File: src/rtl/fetch_pkg.sv
// Shared fetch-stage types and constants for the IF0 next-PC generator.
// The misaligned() helper is the single definition of an ADEF address.
package fetch_pkg;

  localparam logic [31:0] RESET_PC_DEFAULT   = 32'h1c00_0000;
  localparam int unsigned STEP_BYTES_DEFAULT = 8;

  typedef logic [31:0] pc_t;

  typedef enum logic [1:0] {
    BOOT      = 2'd0,
    RUN       = 2'd1,
    ADEF_HOLD = 2'd2
  } pcgen_state_t;

  // Instructions are word aligned, so any nonzero low bit is an address error.
  function automatic logic misaligned(input pc_t pc);
    return pc[1:0] != 2'b00;
  endfunction

endpackage

File: src/rtl/pc_fetch_gen_if.sv
// IF0 -> IF1/IF2 boundary: redirect/stall requests in, fetch PC pair out.
// master = PC generator, slave = the pipeline side that consumes the pair.
interface pc_fetch_gen_if;
  import fetch_pkg::*;

  logic flush_EX;
  pc_t  i_EX_target;
  logic flush_BR;
  pc_t  i_BR_target;
  logic stall_ICache;

  pc_t  o_PC1;
  pc_t  o_PC2;
  logic o_PC2_valid;
  logic o_bubble;
  logic o_adef;

  modport master (
    input  flush_EX, i_EX_target, flush_BR, i_BR_target, stall_ICache,
    output o_PC1, o_PC2, o_PC2_valid, o_bubble, o_adef
  );

  modport slave (
    output flush_EX, i_EX_target, flush_BR, i_BR_target, stall_ICache,
    input  o_PC1, o_PC2, o_PC2_valid, o_bubble, o_adef
  );
endinterface

File: src/rtl/pc_next_sel.sv
// Combinational next-PC priority mux with alignment check and FSM next-state.
// Priority in RUN: exception redirect, branch redirect, stall hold, sequential.
module pc_next_sel
  import fetch_pkg::*;
#(
  parameter int unsigned STEP_BYTES = STEP_BYTES_DEFAULT
) (
  input  pcgen_state_t state_i,
  input  logic         flush_ex_i,
  input  pc_t          ex_target_i,
  input  logic         flush_br_i,
  input  pc_t          br_target_i,
  input  logic         stall_i,
  input  pc_t          pc1_i,
  output pc_t          next_pc_o,
  output logic         next_bubble_o,
  output logic         set_adef_o,
  output logic         clr_adef_o,
  output pcgen_state_t next_state_o
);

  logic ex_mis;
  logic br_mis;
  pc_t  seq_pc;

  assign ex_mis = misaligned(ex_target_i);
  assign br_mis = misaligned(br_target_i);
  // A pair starting at bit2=1 only has one usable slot, so step 4 to realign.
  assign seq_pc = pc1_i[2] ? (pc1_i + 32'd4) : (pc1_i + 32'(STEP_BYTES));

  always_comb begin
    next_state_o = state_i;
    case (state_i)
      BOOT: next_state_o = RUN;
      RUN: begin
        if (flush_ex_i)      next_state_o = ex_mis ? ADEF_HOLD : RUN;
        else if (flush_br_i) next_state_o = br_mis ? ADEF_HOLD : RUN;
      end
      ADEF_HOLD: begin
        if (flush_ex_i && !ex_mis) next_state_o = RUN;
      end
      default: next_state_o = BOOT;
    endcase
  end

  always_comb begin
    next_pc_o     = pc1_i;
    next_bubble_o = 1'b0;
    set_adef_o    = 1'b0;
    clr_adef_o    = 1'b0;
    case (state_i)
      BOOT: begin
        next_pc_o     = pc1_i;
        next_bubble_o = 1'b0;
      end
      RUN: begin
        if (flush_ex_i) begin
          next_pc_o     = ex_target_i;
          next_bubble_o = ex_mis;
          set_adef_o    = ex_mis;
          clr_adef_o    = !ex_mis;
        end else if (flush_br_i) begin
          next_pc_o     = br_target_i;
          next_bubble_o = br_mis;
          set_adef_o    = br_mis;
        end else if (!stall_i) begin
          next_pc_o = seq_pc;
        end
      end
      ADEF_HOLD: begin
        next_bubble_o = 1'b1;
        if (flush_ex_i) begin
          next_pc_o     = ex_target_i;
          next_bubble_o = ex_mis;
          set_adef_o    = ex_mis;
          clr_adef_o    = !ex_mis;
        end
      end
      default: next_bubble_o = 1'b1;
    endcase
  end

endmodule

File: src/rtl/pc_fetch_gen.sv
// IF0 next-PC generator: holds the FSM state and the registered fetch pair.
// All selection logic lives in pc_next_sel; this level is flops only.
module pc_fetch_gen
  import fetch_pkg::*;
#(
  parameter pc_t         RESET_PC   = RESET_PC_DEFAULT,
  parameter int unsigned STEP_BYTES = STEP_BYTES_DEFAULT
) (
  input  logic               clk,
  input  logic               rstn,
  pc_fetch_gen_if.master     fetch
);

  pcgen_state_t state_q, state_d;
  pc_t          pc1_q, pc2_q, pc1_d;
  logic         pc2_valid_q, bubble_q, adef_q;
  logic         bubble_d, adef_d;
  logic         set_adef, clr_adef;

  pc_next_sel #(
    .STEP_BYTES (STEP_BYTES)
  ) u_next_sel (
    .state_i       (state_q),
    .flush_ex_i    (fetch.flush_EX),
    .ex_target_i   (fetch.i_EX_target),
    .flush_br_i    (fetch.flush_BR),
    .br_target_i   (fetch.i_BR_target),
    .stall_i       (fetch.stall_ICache),
    .pc1_i         (pc1_q),
    .next_pc_o     (pc1_d),
    .next_bubble_o (bubble_d),
    .set_adef_o    (set_adef),
    .clr_adef_o    (clr_adef),
    .next_state_o  (state_d)
  );

  // Clear takes precedence: an aligned exception redirect always drops ADEF.
  assign adef_d = clr_adef ? 1'b0 : (set_adef ? 1'b1 : adef_q);

  always_ff @(posedge clk or negedge rstn) begin
    if (!rstn) state_q <= BOOT;
    else       state_q <= state_d;
  end

  always_ff @(posedge clk or negedge rstn) begin
    if (!rstn) begin
      pc1_q       <= RESET_PC;
      pc2_q       <= RESET_PC + 32'd4;
      pc2_valid_q <= 1'b0;
      bubble_q    <= 1'b1;
      adef_q      <= 1'b0;
    end else begin
      pc1_q       <= pc1_d;
      pc2_q       <= pc1_d + 32'd4;
      pc2_valid_q <= ~pc1_d[2] & ~bubble_d;
      bubble_q    <= bubble_d;
      adef_q      <= adef_d;
    end
  end

  assign fetch.o_PC1       = pc1_q;
  assign fetch.o_PC2       = pc2_q;
  assign fetch.o_PC2_valid = pc2_valid_q;
  assign fetch.o_bubble    = bubble_q;
  assign fetch.o_adef      = adef_q;

endmodule

File: src/flat_wrapper.sv
// flat-port wrapper written by rule: the top's interface ports become plain ports
module pc_fetch_gen_flat import fetch_pkg::*;
#(
  parameter pc_t         RESET_PC   = RESET_PC_DEFAULT,
  parameter int unsigned STEP_BYTES = STEP_BYTES_DEFAULT
)
  (clk, rstn, fetch_flush_EX, fetch_i_EX_target, fetch_flush_BR, fetch_i_BR_target, fetch_stall_ICache, fetch_o_PC1, fetch_o_PC2, fetch_o_PC2_valid, fetch_o_bubble, fetch_o_adef);
  pc_fetch_gen_if fetch_i ();
  input  logic clk;
  input  logic rstn;
  input wire logic [$bits(fetch_i.flush_EX)-1:0] fetch_flush_EX;
  input wire logic [$bits(fetch_i.i_EX_target)-1:0] fetch_i_EX_target;
  input wire logic [$bits(fetch_i.flush_BR)-1:0] fetch_flush_BR;
  input wire logic [$bits(fetch_i.i_BR_target)-1:0] fetch_i_BR_target;
  input wire logic [$bits(fetch_i.stall_ICache)-1:0] fetch_stall_ICache;
  output wire logic [$bits(fetch_i.o_PC1)-1:0] fetch_o_PC1;
  output wire logic [$bits(fetch_i.o_PC2)-1:0] fetch_o_PC2;
  output wire logic [$bits(fetch_i.o_PC2_valid)-1:0] fetch_o_PC2_valid;
  output wire logic [$bits(fetch_i.o_bubble)-1:0] fetch_o_bubble;
  output wire logic [$bits(fetch_i.o_adef)-1:0] fetch_o_adef;
  assign fetch_i.flush_EX = fetch_flush_EX;
  assign fetch_i.i_EX_target = fetch_i_EX_target;
  assign fetch_i.flush_BR = fetch_flush_BR;
  assign fetch_i.i_BR_target = fetch_i_BR_target;
  assign fetch_i.stall_ICache = fetch_stall_ICache;
  assign fetch_o_PC1 = fetch_i.o_PC1;
  assign fetch_o_PC2 = fetch_i.o_PC2;
  assign fetch_o_PC2_valid = fetch_i.o_PC2_valid;
  assign fetch_o_bubble = fetch_i.o_bubble;
  assign fetch_o_adef = fetch_i.o_adef;
  pc_fetch_gen #(.RESET_PC(RESET_PC), .STEP_BYTES(STEP_BYTES)) u_core (.clk(clk), .rstn(rstn), .fetch(fetch_i));
endmodule
File: config.mk
export PLATFORM = asap7
export DESIGN_NAME = pc_fetch_gen_flat
export DESIGN_NICKNAME = d
export VERILOG_FILES = /design/src/rtl/fetch_pkg.sv /design/src/rtl/pc_fetch_gen_if.sv /design/src/rtl/pc_next_sel.sv /design/src/rtl/pc_fetch_gen.sv /design/src/flat_wrapper.sv
export SDC_FILE = /design/constraint.sdc
export NUM_CORES = 1
export LEC_CHECK = 0
export BUFFER_PORTS_ARGS = -buffer_cell BUFx2_ASAP7_75t_R
export CAP_MARGIN = 20
export CORE_UTILIZATION = 35
export CORNER = BC
export CTS_CLUSTER_SIZE = 28
export DETAILED_ROUTE_END_ITERATION = 8
export GPL_ROUTABILITY_DRIVEN = 1
export PLACE_DENSITY = 0.65
export REMOVE_ABC_BUFFERS = 1
export SLEW_MARGIN = 20
export SYNTH_ARGS = -nofsm -noshare
export SYNTH_HDL_FRONTEND = slang
export SYNTH_SLANG_ARGS = --single-unit
File: constraint.sdc
# times in ps, capacitances in fF
create_clock -name clk -period 970 [get_ports clk]
set_input_delay 145.5 -clock clk [delete_from_list [all_inputs] [get_ports clk]]
set_output_delay 145.5 -clock clk [all_outputs]
set_load 1 [all_outputs]
# [Word-level counts from Yosys, hierarchy flattened]
# Cells that the tools add are included.
[op_classes] add_sub_neg=3 muxes=22 reduce_logical=8 bitwise=3 n_eq_ne=4
[ops] operator="32-bit 2-to-1 mux" n=5
[ops] operator="32-bit by 3-bit adder with 32-bit output (second input constant)" n=2
[ops] operator="32-bit case mux with 2 select lines" n=1
[ops] operator="32-bit by 4-bit adder with 32-bit output (second input constant)" n=1
[ops] operator="2-bit 2-to-1 mux" n=5
[ops] operator="1-bit 2-to-1 mux" n=8
[ops] operator="2-bit case mux with 3 select lines" n=1
[ops] operator="2-bit nonzero test" n=3
[ops] operator="3-bit != test (second input constant)" n=1
[ops] operator="1-bit case mux with 3 select lines" n=1
[ops] operator="2-bit by 1-bit == test with 1-bit output (second input constant)" n=1
[ops] operator="2-bit == test (second input constant)" n=1
[ops] operator="2-bit logical NOT" n=1
[ops] operator="2-bit != test (second input constant)" n=1
[ops] operator="1-bit NOT" n=2
[ops] operator="1-bit case mux with 2 select lines" n=1
[ops] operator="2-bit AND reduction" n=1
[ops] operator="2-bit OR reduction" n=1
[ops] operator="1-bit AND" n=1
[ops] operator="1-bit logical AND" n=1
[ops] operator="1-bit logical NOT" n=1
[totals] reg_bits=69 output_inout_bits=67 wordCells=46 in_bits=69

# [Logic depth before layout (Yosys ltp)]
# Gate-level depths: netlist (run 1).
[logic_depth] depth_word=8 depth_mapped=14 ltp_nobuf=10

# [Cells and area by module]
# Synthesis (run 1) repeated with hierarchy kept, for this count alone.
[unflattened] hier_cells=433 area_unflattened_um2=62.096
[modules_own_cells] module="pc_fetch_gen" n_inst=1 cells_each=222 area_per_inst_um2=38.637 seq_area_each_um2=25.398
[modules_own_cells] module="pc_next_sel" n_inst=1 cells_each=211 area_per_inst_um2=23.459 seq_area_each_um2=0.000

# [Least setup slack after synthesis (run 1)]
# OpenSTA, ideal clock, no wires.
[synth_timing] path_kind="input to register" start="input port fetch_stall_ICache" end="register u_core.pc2_q[30] (netlist: u_core.fetch.o_PC2[30])" t_required_ps=954.9 arrival_ps=431.3 path_buffers=4 setup_slack_ps=523.6 setup_ps=15.1 path_stages=13 cell_sequence="BUFx3 OR5x1 BUFx6f OR4x1 XNOR2x2 OA222x2 AO221x1 BUFx3 AND4x1 BUFx6f AND4x2 AND3x1 XOR2x1"
[synth_via] elab_chain_cells=5
[synth_lines] element="start, declared" line_no="flat_wrapper.sv:15" rtl="input wire logic [$bits(fetch_i.stall_ICache)-1:0] fetch_stall_ICache;"
[synth_lines] element="32-bit 2-to-1 mux" line_no="pc_next_sel.sv:66" rtl="end else if (!stall_i) begin"
[synth_lines] element="32-bit 2-to-1 mux" line_no="pc_next_sel.sv:62" rtl="end else if (flush_br_i) begin"
[synth_lines] element="32-bit 2-to-1 mux" line_no="pc_next_sel.sv:57" rtl="if (flush_ex_i) begin"
[synth_lines] element="32-bit case mux with 2 select lines" line_no="pc_next_sel.sv:51" rtl="case (state_i)"
[synth_lines] element="named net u_core.pc1_d[14]" line_no="pc_fetch_gen.sv:15" rtl="pc_t pc1_q, pc2_q, pc1_d;"
[synth_lines] element="32-bit by 3-bit adder with 32-bit output" line_no="pc_fetch_gen.sv:54" rtl="pc2_q <= pc1_d + 32'd4;"
[synth_lines] element="end signal, assigned" line_no="pc_fetch_gen.sv:48" rtl="pc2_q <= RESET_PC + 32'd4;"
[synth_lines] element="end signal, assigned" line_no="pc_fetch_gen.sv:54"
[synth_lines] element="end, declared" line_no="pc_fetch_gen.sv:15"
# The timed path passes the listed nets, and every way through them passes these cells.
# A chain may end at the register's enable or synchronous reset.

# [Worst setup path after layout (run 1)]
[layout_timing] start="register u_core.state_q[1]" end="register u_core.pc2_q[31] (netlist: u_core.fetch.o_PC2[31])"
[layout_via] elab_chain_cells=3 elab_cells_between_ends=4 classes_between="add/sub (1); eq/ne (2); mux (1)"
[layout_lines] element="start, declared" line_no="pc_fetch_gen.sv:14" rtl="pcgen_state_t state_q, state_d;"
[layout_lines] element="start signal, assigned" line_no="pc_fetch_gen.sv:42" rtl="else state_q <= state_d;"
[layout_lines] element="2-bit == test / 2-bit by 1-bit == test with 1-bit output (equally long branches)" line_no="pc_next_sel.sv:51"
[layout_lines] element="32-bit case mux with 2 select lines (*)" line_no="pc_next_sel.sv:51"
[layout_lines] element="32-bit by 3-bit adder with 32-bit output (*)" line_no="pc_fetch_gen.sv:54"
# Mark *: on every way between the ends. The rest lies on a longest branch, timed or not.

==> results of run 1 <==
-- layer usage --
layer	up-vias	share of wire	track usage	wire length (µm)
M1	2215	-	-	-
M6	0	0	0	0
M4	94	0.11	0.02448	220
M7	-	0	0	0
M2	3406	0.36	0.2057	739
M5	0	0.044	0.02963	90
M3	476	0.49	0.1831	994
-- layout make-up --
class / count / share of cell area
clock buffers: 16 / 0.02242
inverters: 90 / 0.04533
multi-input cells: 363 / 0.4578
flip-flops and latches: 67 / 0.2914
well taps: 106 / 0.03546
tie cells: 67 / 0.03362
repair buffers: 136 / 0.1139
-- layout by cell type (no fill, tap or decap), types with 4 or more instances in the layout --
| cell | instances |
|---|---|
| DFFASRHQNx1 | 67 |
| AND2x2 | 26 |
| OR4x1 | 17 |
| BUFx4 | 9 |
| XOR2x2 | 10 |
| TIEHIx1 | 67 |
| AOI22x1 | 4 |
| OR2x2 | 22 |
| NAND2x1 | 33 |
| AND3x1 | 21 |
| NOR2x1 | 14 |
| OA21x2 | 20 |
| INVx1 | 89 |
| AO32x1 | 20 |
| NOR3x1 | 5 |
| AO21x1 | 34 |
| OR3x1 | 19 |
| OR5x1 | 7 |
| BUFx2 | 138 |
| OAI21x1 | 19 |
| AND4x1 | 7 |
| OA211x2 | 22 |
| XNOR2x2 | 20 |
| AOI21x1 | 5 |
| AO221x1 | 6 |
-- worst reg2reg max path: stages (launching register included) --
cell	delay [ps]
DFFASRHQNx1	122
INVx1	97
OA211x2	66
AO31x2	20
AOI22x1	14
AND5x1	42
AND4x1	50
AND4x2	44
AND3x1	24
XOR2x1	16
-- how the worst min path moves through the flow --
| stage | start | end | slack (ps) | depth (start not counted) |
|---|---|---|---|---|
| 2_1_floorplan | u_core.fetch.o_PC2[0] | u_core.fetch.o_PC2[0] | 56 | 2 |
| 4_1_cts | u_core.fetch.o_PC2[0] | u_core.fetch.o_PC2[0] | 58 | 2 |
| 6_report | u_core.fetch.o_PC2[0] | u_core.fetch.o_PC2[0] | 57 | 2 |
| 3_5_place_dp | u_core.fetch.o_PC2[1] | u_core.fetch.o_PC2[1] | 57 | 2 |
| 5_1_grt | u_core.fetch.o_PC2[0] | u_core.fetch.o_PC2[0] | 60 | 2 |
| 3_3_place_gp | u_core.fetch.o_PC2[0] | u_core.fetch.o_PC2[0] | 56 | 2 |
-- cells by family after synthesis --
kind of cell	count (synthesis)
AO/OA/AOI/OAI	147
XOR/XNOR	33
buffers and inverters	137
flip-flops	67
other	1
AND/OR/NAND/NOR	183
-- state kept, by name, summed over array words and instances (netlist names) --
name	cells
u_core.fetch.o_PC1	30
u_core.fetch.o_bubble	1
u_core.state_q	2
u_core.fetch.o_PC2	32
u_core.fetch.o_PC2_valid	1
u_core.fetch.o_adef	1
-- power breakdown --
group          internal [mW]  switching (mW)  leakage, nW
clock                 0.0490          0.0372         1.58
combinational          0.240           0.225         35.2
sequential             0.187          0.0626         7.84
total                  0.476           0.325         44.6
==> impl_metrics.yaml, run 1 <==
yosys:
  synth_xor_area_frac: 0.07259
  synthMostInstantiatedCell: "INVx1"
  synth.area.top_cells: "DFFASRHQNx1 35%, INVx1 5.3%, XNOR2x2 4.4%, AO21x1 4.0%, NAND2x1 3.9%"
  netlist_area_um2: 73.51
  postSynthCellCount: 568
  avgSynthCellArea_um2: 0.1294
  synth_compound_area_frac: 0.2330
  synth_comb_area_leader: "simple AND/OR/NAND/NOR gates"
  synth_seq_area_share: 0.3455
  synth_top_area_cell: "DFFASRHQNx1"
  ys_ff_latch: 67
  ys_async_sr_fraction: 1.000
  yosysUniqueCellTypes: 46
  ys_warn_count: 1
  yosys.area_share.simple: 0.2372
  synth_top_area_share: 0.3455
  synth_ff_type: "DFFASRHQNx1"
  synthAdderAreaFrac: 0
  synth.top_cells.by_count: "89 x INVx1, 67 x DFFASRHQNx1, 34 x AO21x1, 33 x NAND2x1, 27 x BUFx2"
floorplan:
  start_util: 0.3563
  dieArea_um2: 272.0
  row_count: 53
  ios: 136
  die_width_um: 16.49
  core_region_area_um2: 206.3
  dieHeight_um: 16.49
place:
  placedCellCount: 829
  io_buffers: 135
  pre_cts_slack_ps: 418.7
  routabilityCongestion: 0.5772
  place_area_um2: 85.21
  hpwl_mm: 1.530
setup_path:
  arrival_ps: 542
  rrSetupSlack_ps: 463
  rr_worst_depth: 9
  cp_cell_sequence: "INVx1 > OA211x2 > AO31x2 > AOI22x1 > AND5x1 > AND4x1 > AND4x2 > AND3x1 > XOR2x1"
  required_ps: 1005
  startpoint: "u_core.state_q[1]"
  r2r-end: "u_core.fetch.o_PC2[31]"
  cp_num_cells: 9
  cp_slowest_cell: "DFFASRHQNx1"
  critical_path_buf_inv_count: 1
  cp-start-kind: "register"
  setup.worst_path.class: "reg -> reg"
  crit_fanout: 28
  r2r-start: "u_core.state_q[1]"
  end_kind: "register"
  critPathMaxStageDelay_ps: 122
  path_delay_family: "simple AND/OR/NAND/NOR gates"
  worstSetupEndpoint: "u_core.fetch.o_PC2[31]"
clocking:
  cts_inserted_buffers: 9
  cts_root_buf: "BUFx4"
  postCtsSetupRepairBufs: 0
  clock_latency_ps: 47
  cts.sinks: 67
  hold_buffers: 0
  cts_tree: "done"
  path_clk_slew_ps: 16
  clk_path_buf_depth: 2
  htreeDepth: 3
  post_cts_resize_count: 0
final_layout:
  drive_above_1_share: 0.3965
  n_antenna_cell: 0
  final_area_um2: 87.16
  seq_area_um2: 25.40
  instances_no_fill: 845
  multi_input_area_um2: 39.91
  syn2layout_area_growth_pct: 18.56
  fin_util: 0.4224
  nNetsFinal: 803
  fillers: 1167
timing:
  setup_slack_ps: 462.7
  rsz0062_at_grt: "no"
  fin_crit_sh: 0.5230
  period_needed_ps: 507.3
  tns_ps: 0
  fin_skew_ps: 3.142
  relSlewSlack: 0.4056
  finalMaxSlewViolations: 0
  fmax_mhz: 1971
  holdWs_ps: 57.48
  final-setup-viol-count: 0
  worstMarginPinSlew_ps: 190.2
  hold_viol_final: 0
drt:
  ant_nets: 0
  first_pass_iters: 4
  drcViolationCount: 0
  drtIter0Drc: 116
  wl_mm: 2.045
  via_per_inst: 7.327
  vias: 6191
  wl_per_cell_um: 2.420
pwr:
  total_power_uw: 801.0
  leakage_nw: 44.57
  ir_drop_v: 0.001730
  p_per_area_nw_per_um2: 9190
global_route:
  grtUsageTotal: 0.09063
  grt_pass1_vias: 5530
  grt_overflow: 0
  grt_pass1_wl_mm: 2.999
  grt_max_degree: 39
worst_hold_path:
  min_path_type: "reg -> reg"
status:
  status: "finished, final reports clean"
job:
  maxCapViolations: 0
Power figures use the tool's default switching activity.
==> run 2, diff against run 1 <==
--- a/config.mk
+++ b/config.mk
@@ -5,6 +5,7 @@
 export SDC_FILE = /design/constraint.sdc
 export NUM_CORES = 1
 export LEC_CHECK = 0
+export ABC_AREA = 1
 export BUFFER_PORTS_ARGS = -buffer_cell BUFx2_ASAP7_75t_R
 export CAP_MARGIN = 20
 export CORE_UTILIZATION = 35
==> constraint.sdc (replaced) <==
# times in ps, capacitances in fF
create_clock -name clk -period 500 [get_ports clk]
set_input_delay 75 -clock clk [delete_from_list [all_inputs] [get_ports clk]]
set_output_delay 75 -clock clk [all_outputs]
set_load 1 [all_outputs]
==> impl_metrics.yaml, run 2 <==
status:
  status: "finished, final reports clean"
setup_path:
  startpoint: "u_core.state_q[0]"
  arrival_ps: 418
  required_ps: 533
  r2r-end: "u_core.fetch.o_PC2[29]"
  r2r-start: "u_core.state_q[0]"
  rrSetupSlack_ps: 116
  rr_worst_depth: 13
  cp-start-kind: "register"
  worstSetupEndpoint: "u_core.fetch.o_PC2[29]"
  setup.worst_path.class: "reg -> reg"
  crit_fanout: 21
  end_kind: "register"
clocking:
  cts_tree: "done"
  cts_inserted_buffers: 9
  path_clk_slew_ps: 17
  postCtsSetupRepairBufs: 0
  clock_latency_ps: 48
  cts.sinks: 67
  post_cts_resize_count: 0
  cts_root_buf: "BUFx4"
  clk_path_buf_depth: 2
  htreeDepth: 3
  hold_buffers: 0
worst_hold_path:
  min_path_type: "in -> reg"
yosys:
  ys_async_sr_fraction: 1.000
  synth_seq_area_share: 0.3119
  synth.top_cells.by_count: "138 x INVx1, 82 x NOR2x1, 67 x DFFASRHQNx1, 63 x NAND2x1, 52 x AOI21x1"
  synth_ff_type: "DFFASRHQNx1"
  synth_top_area_cell: "DFFASRHQNx1"
  synthMostInstantiatedCell: "INVx1"
  ys_warn_count: 1
  netlist_area_um2: 81.44
  synth_top_area_share: 0.3119
  synth.area.top_cells: "DFFASRHQNx1 31%, NOR2x1 8.8%, AOI21x1 7.4%, INVx1 7.4%, OAI21x1 7.2%"
  ys_ff_latch: 67
  avgSynthCellArea_um2: 0.1210
  yosysUniqueCellTypes: 31
  postSynthCellCount: 673
drt:
  m3_length_um: 961
  drtIter0Drc: 67
  m2_length_um: 829
  wl_per_cell_um: 2.076
  drcViolationCount: 0
  wl_mm: 2.043
  via_per_inst: 6.311
  first_pass_iters: 3
  vias: 6210
  wl_m4_um: 182
  ant_nets: 0
timing:
  relSlewSlack: 0.3727
  worstMarginPinSlew_ps: 200.7
  fin_skew_ps: 3.017
  final-setup-viol-count: 0
  rsz0062_at_grt: "no"
  fin_crit_sh: 0.7684
  hold_viol_final: 0
  fmax_mhz: 2603
  finalMaxSlewViolations: 0
  period_needed_ps: 384.2
  tns_ps: 0
place:
  io_buffers: 135
  routabilityCongestion: 0.5422
  place_area_um2: 96.08
  hpwl_mm: 1.652
final_layout:
  nNetsFinal: 937
  most-common-layout-cells: "138 x INVx1, 135 x BUFx2, 82 x NOR2x1"
  drive_above_1_share: 0.3326
  largest_register_ffs: 32
  mostFrequentLayoutCell: "INVx1"
  fillers: 1290
  syn2layout_area_growth_pct: 20.46
  n_antenna_cell: 0
  final_area_um2: 98.11
floorplan:
  core_region_area_um2: 230.2
  dieHeight_um: 17.25
  dieArea_um2: 297.7
  start_util: 0.3537
  die_width_um: 17.25
  row_count: 56
  ios: 136
pwr:
  share_seq_of_total_power: 0.285
  p_sw_uw: 742.0
  p_per_area_nw_per_um2: 16190
  p_clk_frac: 0.109
  p_comb_frac: 0.606
  leakage_nw: 47.55
  p_int_uw: 846.2
  ir_drop_v: 0.003367
  swShare: 0.4672
job:
  maxCapViolations: 0
global_route:
  grt_overflow: 0
  grt_pass1_vias: 5756
  grt_pass1_wl_mm: 3.129
  grt_max_degree: 49
  grtUsageTotal: 0.08419
[run 2: cell count changes after synthesis, moves of 19 or more]
cell / previous run / this run
OR3x1: 19 / 0
INVx1: 89 / 138
AOI21x1: 5 / 52
OA211x2: 22 / 0
OAI21x1: 19 / 50
AND2x2: 26 / 48
NAND2x1: 33 / 63
OR2x2: 22 / 2
XNOR2x2: 20 / 0
NOR2x1: 14 / 82
[run 2: power groups by stage]
stage	Combinational, mW	Sequential [mW]	Clock [mW]
finish	0.963	0.452	0.173
detailed placement	0.967	0.459	0
global route	1.01	0.460	0.182
floorplan	0.745	0.444	0
CTS	0.969	0.453	0.175
global placement	0.964	0.459	0
[run 2: worst min path at each step]
stage                           from                      to  cells past startpoint
4_1_cts        fetch_i_EX_target[19]  u_core.fetch.o_PC1[19]                      3
3_3_place_gp     u_core.fetch.o_adef     u_core.fetch.o_adef                      2
3_5_place_dp     u_core.fetch.o_adef     u_core.fetch.o_adef                      2
6_report       fetch_i_EX_target[19]  u_core.fetch.o_PC1[19]                      3
2_1_floorplan    u_core.fetch.o_adef     u_core.fetch.o_adef                      2
5_1_grt        fetch_i_EX_target[19]  u_core.fetch.o_PC1[19]                      3
[run 2: cells by family after synthesis]
family / after synthesis / share of synthesized area
other cells: 1 / 0.0005371
flops: 67 / 0.3119
compound gates: 175 / 0.2427
xor+xnor: 18 / 0.03562
buf+inv: 167 / 0.1022
simple gates: 245 / 0.3070
[run 2: metal layers]
layer,vias to the layer above,global-route usage,share of wire
M1,2410,-,-
M2,3355,0.2008,0.41
M4,80,0.02418,0.089
M6,0,0,0
M7,-,0,0
M3,365,0.1615,0.47
M5,0,0.02597,0.034
[run 2: cell type report]
type,instances,area [µm²],share of cell area
multi-input cells,438,47.68,0.4860
flip-flops and latches,67,25.40,0.2589
repair buffers,142,10.45,0.1066
inverters,143,6.357,0.06479
well taps,112,3.266,0.03329
tie cells,67,2.931,0.02987
clock buffers,15,2.027,0.02066
[run 2: worst max-delay path, cell delays in order, from the launching register on]
cell         delay [ps]
DFFASRHQNx1          66
INVx4                14
NOR2x2               35
NAND2x1              32
NAND2x2              29
AO22x1               31
AOI21x1              19
NOR2x1               14
NAND2x1              14
NOR2x1               15
NAND3x2              30
NOR3x1               27
AND2x4               22
NOR2x2                6
[run 2: per-stage QoR]
step	total power [mW]	instances	util	hold slack [ps]	worst slack, ps
2_1_floorplan	1.189	715	-	48.46	93.73
3_3_place_gp	1.423	969	0.4173	50.69	81.20
3_5_place_dp	1.426	969	0.4173	51.33	75.72
4_1_cts	1.597	984	0.4261	42.07	123.3
5_1_grt	1.652	984	0.4261	41.48	104.8
6_report	1.588	984	0.4261	42.98	115.8
==> run 3, diff against run 2 <==
--- a/config.mk
+++ b/config.mk
@@ -13,7 +13,7 @@
 export CTS_CLUSTER_SIZE = 28
 export DETAILED_ROUTE_END_ITERATION = 8
 export GPL_ROUTABILITY_DRIVEN = 1
-export PLACE_DENSITY = 0.65
+export PLACE_DENSITY = 0.67
 export REMOVE_ABC_BUFFERS = 1
 export SLEW_MARGIN = 20
 export SYNTH_ARGS = -nofsm -noshare
==> constraint.sdc (replaced) <==
# times in ps, capacitances in fF
create_clock -name clk -period 340 [get_ports clk]
set_input_delay 51 -clock clk [delete_from_list [all_inputs] [get_ports clk]]
set_output_delay 51 -clock clk [all_outputs]
set_load 1 [all_outputs]
==> impl_metrics.yaml, run 3 (synthesized netlist as in run 2, its figures left out) <==
clocking:
  hold_buffers: 0
  clock_latency_ps: 49
  cts_tree: "done"
  htreeDepth: 3
  cts_inserted_buffers: 9
  cts.sinks: 67
  path_clk_slew_ps: 19
  clk_path_buf_depth: 2
  cts_root_buf: "BUFx4"
worst_hold_path:
  min_path_type: "in -> reg"
final_layout:
  final_area_um2: 101.2
  fillers: 1294
  largest_register_ffs: 32
  fin_util: 0.4395
  instances_no_fill: 1015
  most-common-layout-cells: "138 x INVx1, 136 x BUFx2, 82 x NOR2x1"
  n_antenna_cell: 0
  mostFrequentLayoutCell: "INVx1"
  drive_above_1_share: 0.3566
  nNetsFinal: 967
  syn2layout_area_growth_pct: 24.26
global_route:
  grtUsageTotal: 0.08683
  grt_max_degree: 40
  grt_pass1_wl_mm: 3.198
  grt_pass1_vias: 5883
  grt_overflow: 0
timing:
  hold_viol_final: 0
  tns_ps: 0
  fin_crit_sh: 0.9609
  fmax_mhz: 3061
  rsz0062_at_grt: "no"
  final-setup-viol-count: 0
  relSlewSlack: 0.4846
  period_needed_ps: 326.7
  worstMarginPinSlew_ps: 164.9
  fin_skew_ps: 3.641
  finalMaxSlewViolations: 0
setup_path:
  cp-start-kind: "register"
  end_kind: "register"
  cp_slowest_cell: "DFFASRHQNx1"
  cp_cell_sequence: "INVx2 > NAND2x2 > NAND2x2 > NAND2x2 > AO22x1 > AOI21x1 > NOR2x1 > NAND2x1 > NOR2x1 > NAND3x2 > NOR3x2 > AND2x2 > NOR2x2"
  path_delay_family: "simple AND/OR/NAND/NOR gates"
  crit_fanout: 12
  arrival_ps: 362
  critPathMaxStageDelay_ps: 60
  cpMostUsedCell: "NAND2x2"
  critical_path_buf_inv_count: 1
  required_ps: 376
  setup.worst_path.class: "reg -> reg"
floorplan:
  ios: 136
  row_count: 56
  dieHeight_um: 17.25
  start_util: 0.3537
  dieArea_um2: 297.7
  die_width_um: 17.25
  core_region_area_um2: 230.2
drt:
  vias: 6447
  via_per_inst: 6.352
  drcViolationCount: 0
  ant_nets: 0
  drtIter0Drc: 118
  first_pass_iters: 3
  wl_per_cell_um: 2.101
  wl_mm: 2.133
place:
  io_buffers: 135
  routabilityCongestion: 0.5616
  hpwl_mm: 1.730
  placedCellCount: 982
  place_area_um2: 97.45
pwr:
  p_per_area_nw_per_um2: 23920
  ir_drop_v: 0.005258
  leakage_nw: 50.85
  total_power_mw: 2.421
status:
  status: "finished, final reports clean"
job:
  maxCapViolations: 0
-- run 3: final timing paths --
| kind | cells after the start | startpoint | to | slack (ps) |
|---|---|---|---|---|
| max | 13 | u_core.state_q[1] | u_core.fetch.o_PC2[25] | 13 |
| min reg2reg | 2 | u_core.fetch.o_adef | u_core.fetch.o_adef | 50 |
| max reg2reg | 13 | u_core.state_q[1] | u_core.fetch.o_PC2[25] | 13 |
| max in group asynchronous | 2 | rstn | u_core.fetch.o_PC1[15] | 242 |
| min | 2 | fetch_i_EX_target[1] | u_core.fetch.o_PC2[1] | 19 |
| min in group asynchronous | 1 | rstn | u_core.fetch.o_adef | 27 |
-- run 3: final cells by class --
type | count | area [µm²] | share of cell area
multi-input cells | 438 | 47.81 | 0.4724
flip-flops and latches | 67 | 25.40 | 0.2510
repair buffers | 172 | 13.37 | 0.1321
inverters | 143 | 6.357 | 0.06282
well taps | 112 | 3.266 | 0.03227
tie cells | 67 | 2.931 | 0.02896
clock buffers | 14 | 1.925 | 0.01902
clock inverters | 2 | 0.1458 | 0.001441
-- run 3: worst register-to-register path: cells and delay by family (launching register included) --
| family | cells | stage delay [ps] |
|---|---|---|
| compound gates | 2 | 48 |
| buf+inv | 1 | 23 |
| simple gates | 10 | 183 |
| flops | 1 | 60 |
-- run 3: routing by layer --
| metal | track usage | routed length [µm] | up-vias | part of all wire |
|---|---|---|---|---|
| M7 | 0 | 0 | - | 0 |
| M1 | - | - | 2468 | - |
| M6 | 0 | 0 | 0 | 0 |
| M3 | 0.1721 | 1020 | 382 | 0.48 |
| M4 | 0.02680 | 216 | 84 | 0.10 |
| M2 | 0.1987 | 825 | 3513 | 0.39 |
| M5 | 0.02665 | 70 | 0 | 0.033 |
-- run 3: metrics by stage --
| step | setup WS [ps] | hold slack, ps |
|---|---|---|
| floorplan | -42.27 | 25.21 |
| global placement | 8.622 | 49.74 |
| detailed placement | 5.592 | 50.38 |
| CTS | 3.010 | 16.55 |
| global route | 0.9469 | 16.40 |
| finish | 13.29 | 18.75 |
-- run 3: power breakdown --
part | internal, mW | total (mW) | switching (mW)
Sequential | 0.519 | 0.649 | 0.130
Combinational | 0.631 | 1.51 | 0.877
Clock | 0.149 | 0.264 | 0.115
Total | 1.30 | 2.42 | 1.12
-- run 3: timing repair --
| action | 4_1_cts | 5_1_grt |
|---|---|---|
| resized for setup | 0 | 1 |
| setup endpoints to repair | 0 | 13 |
| setup buffers | 0 | 17 |
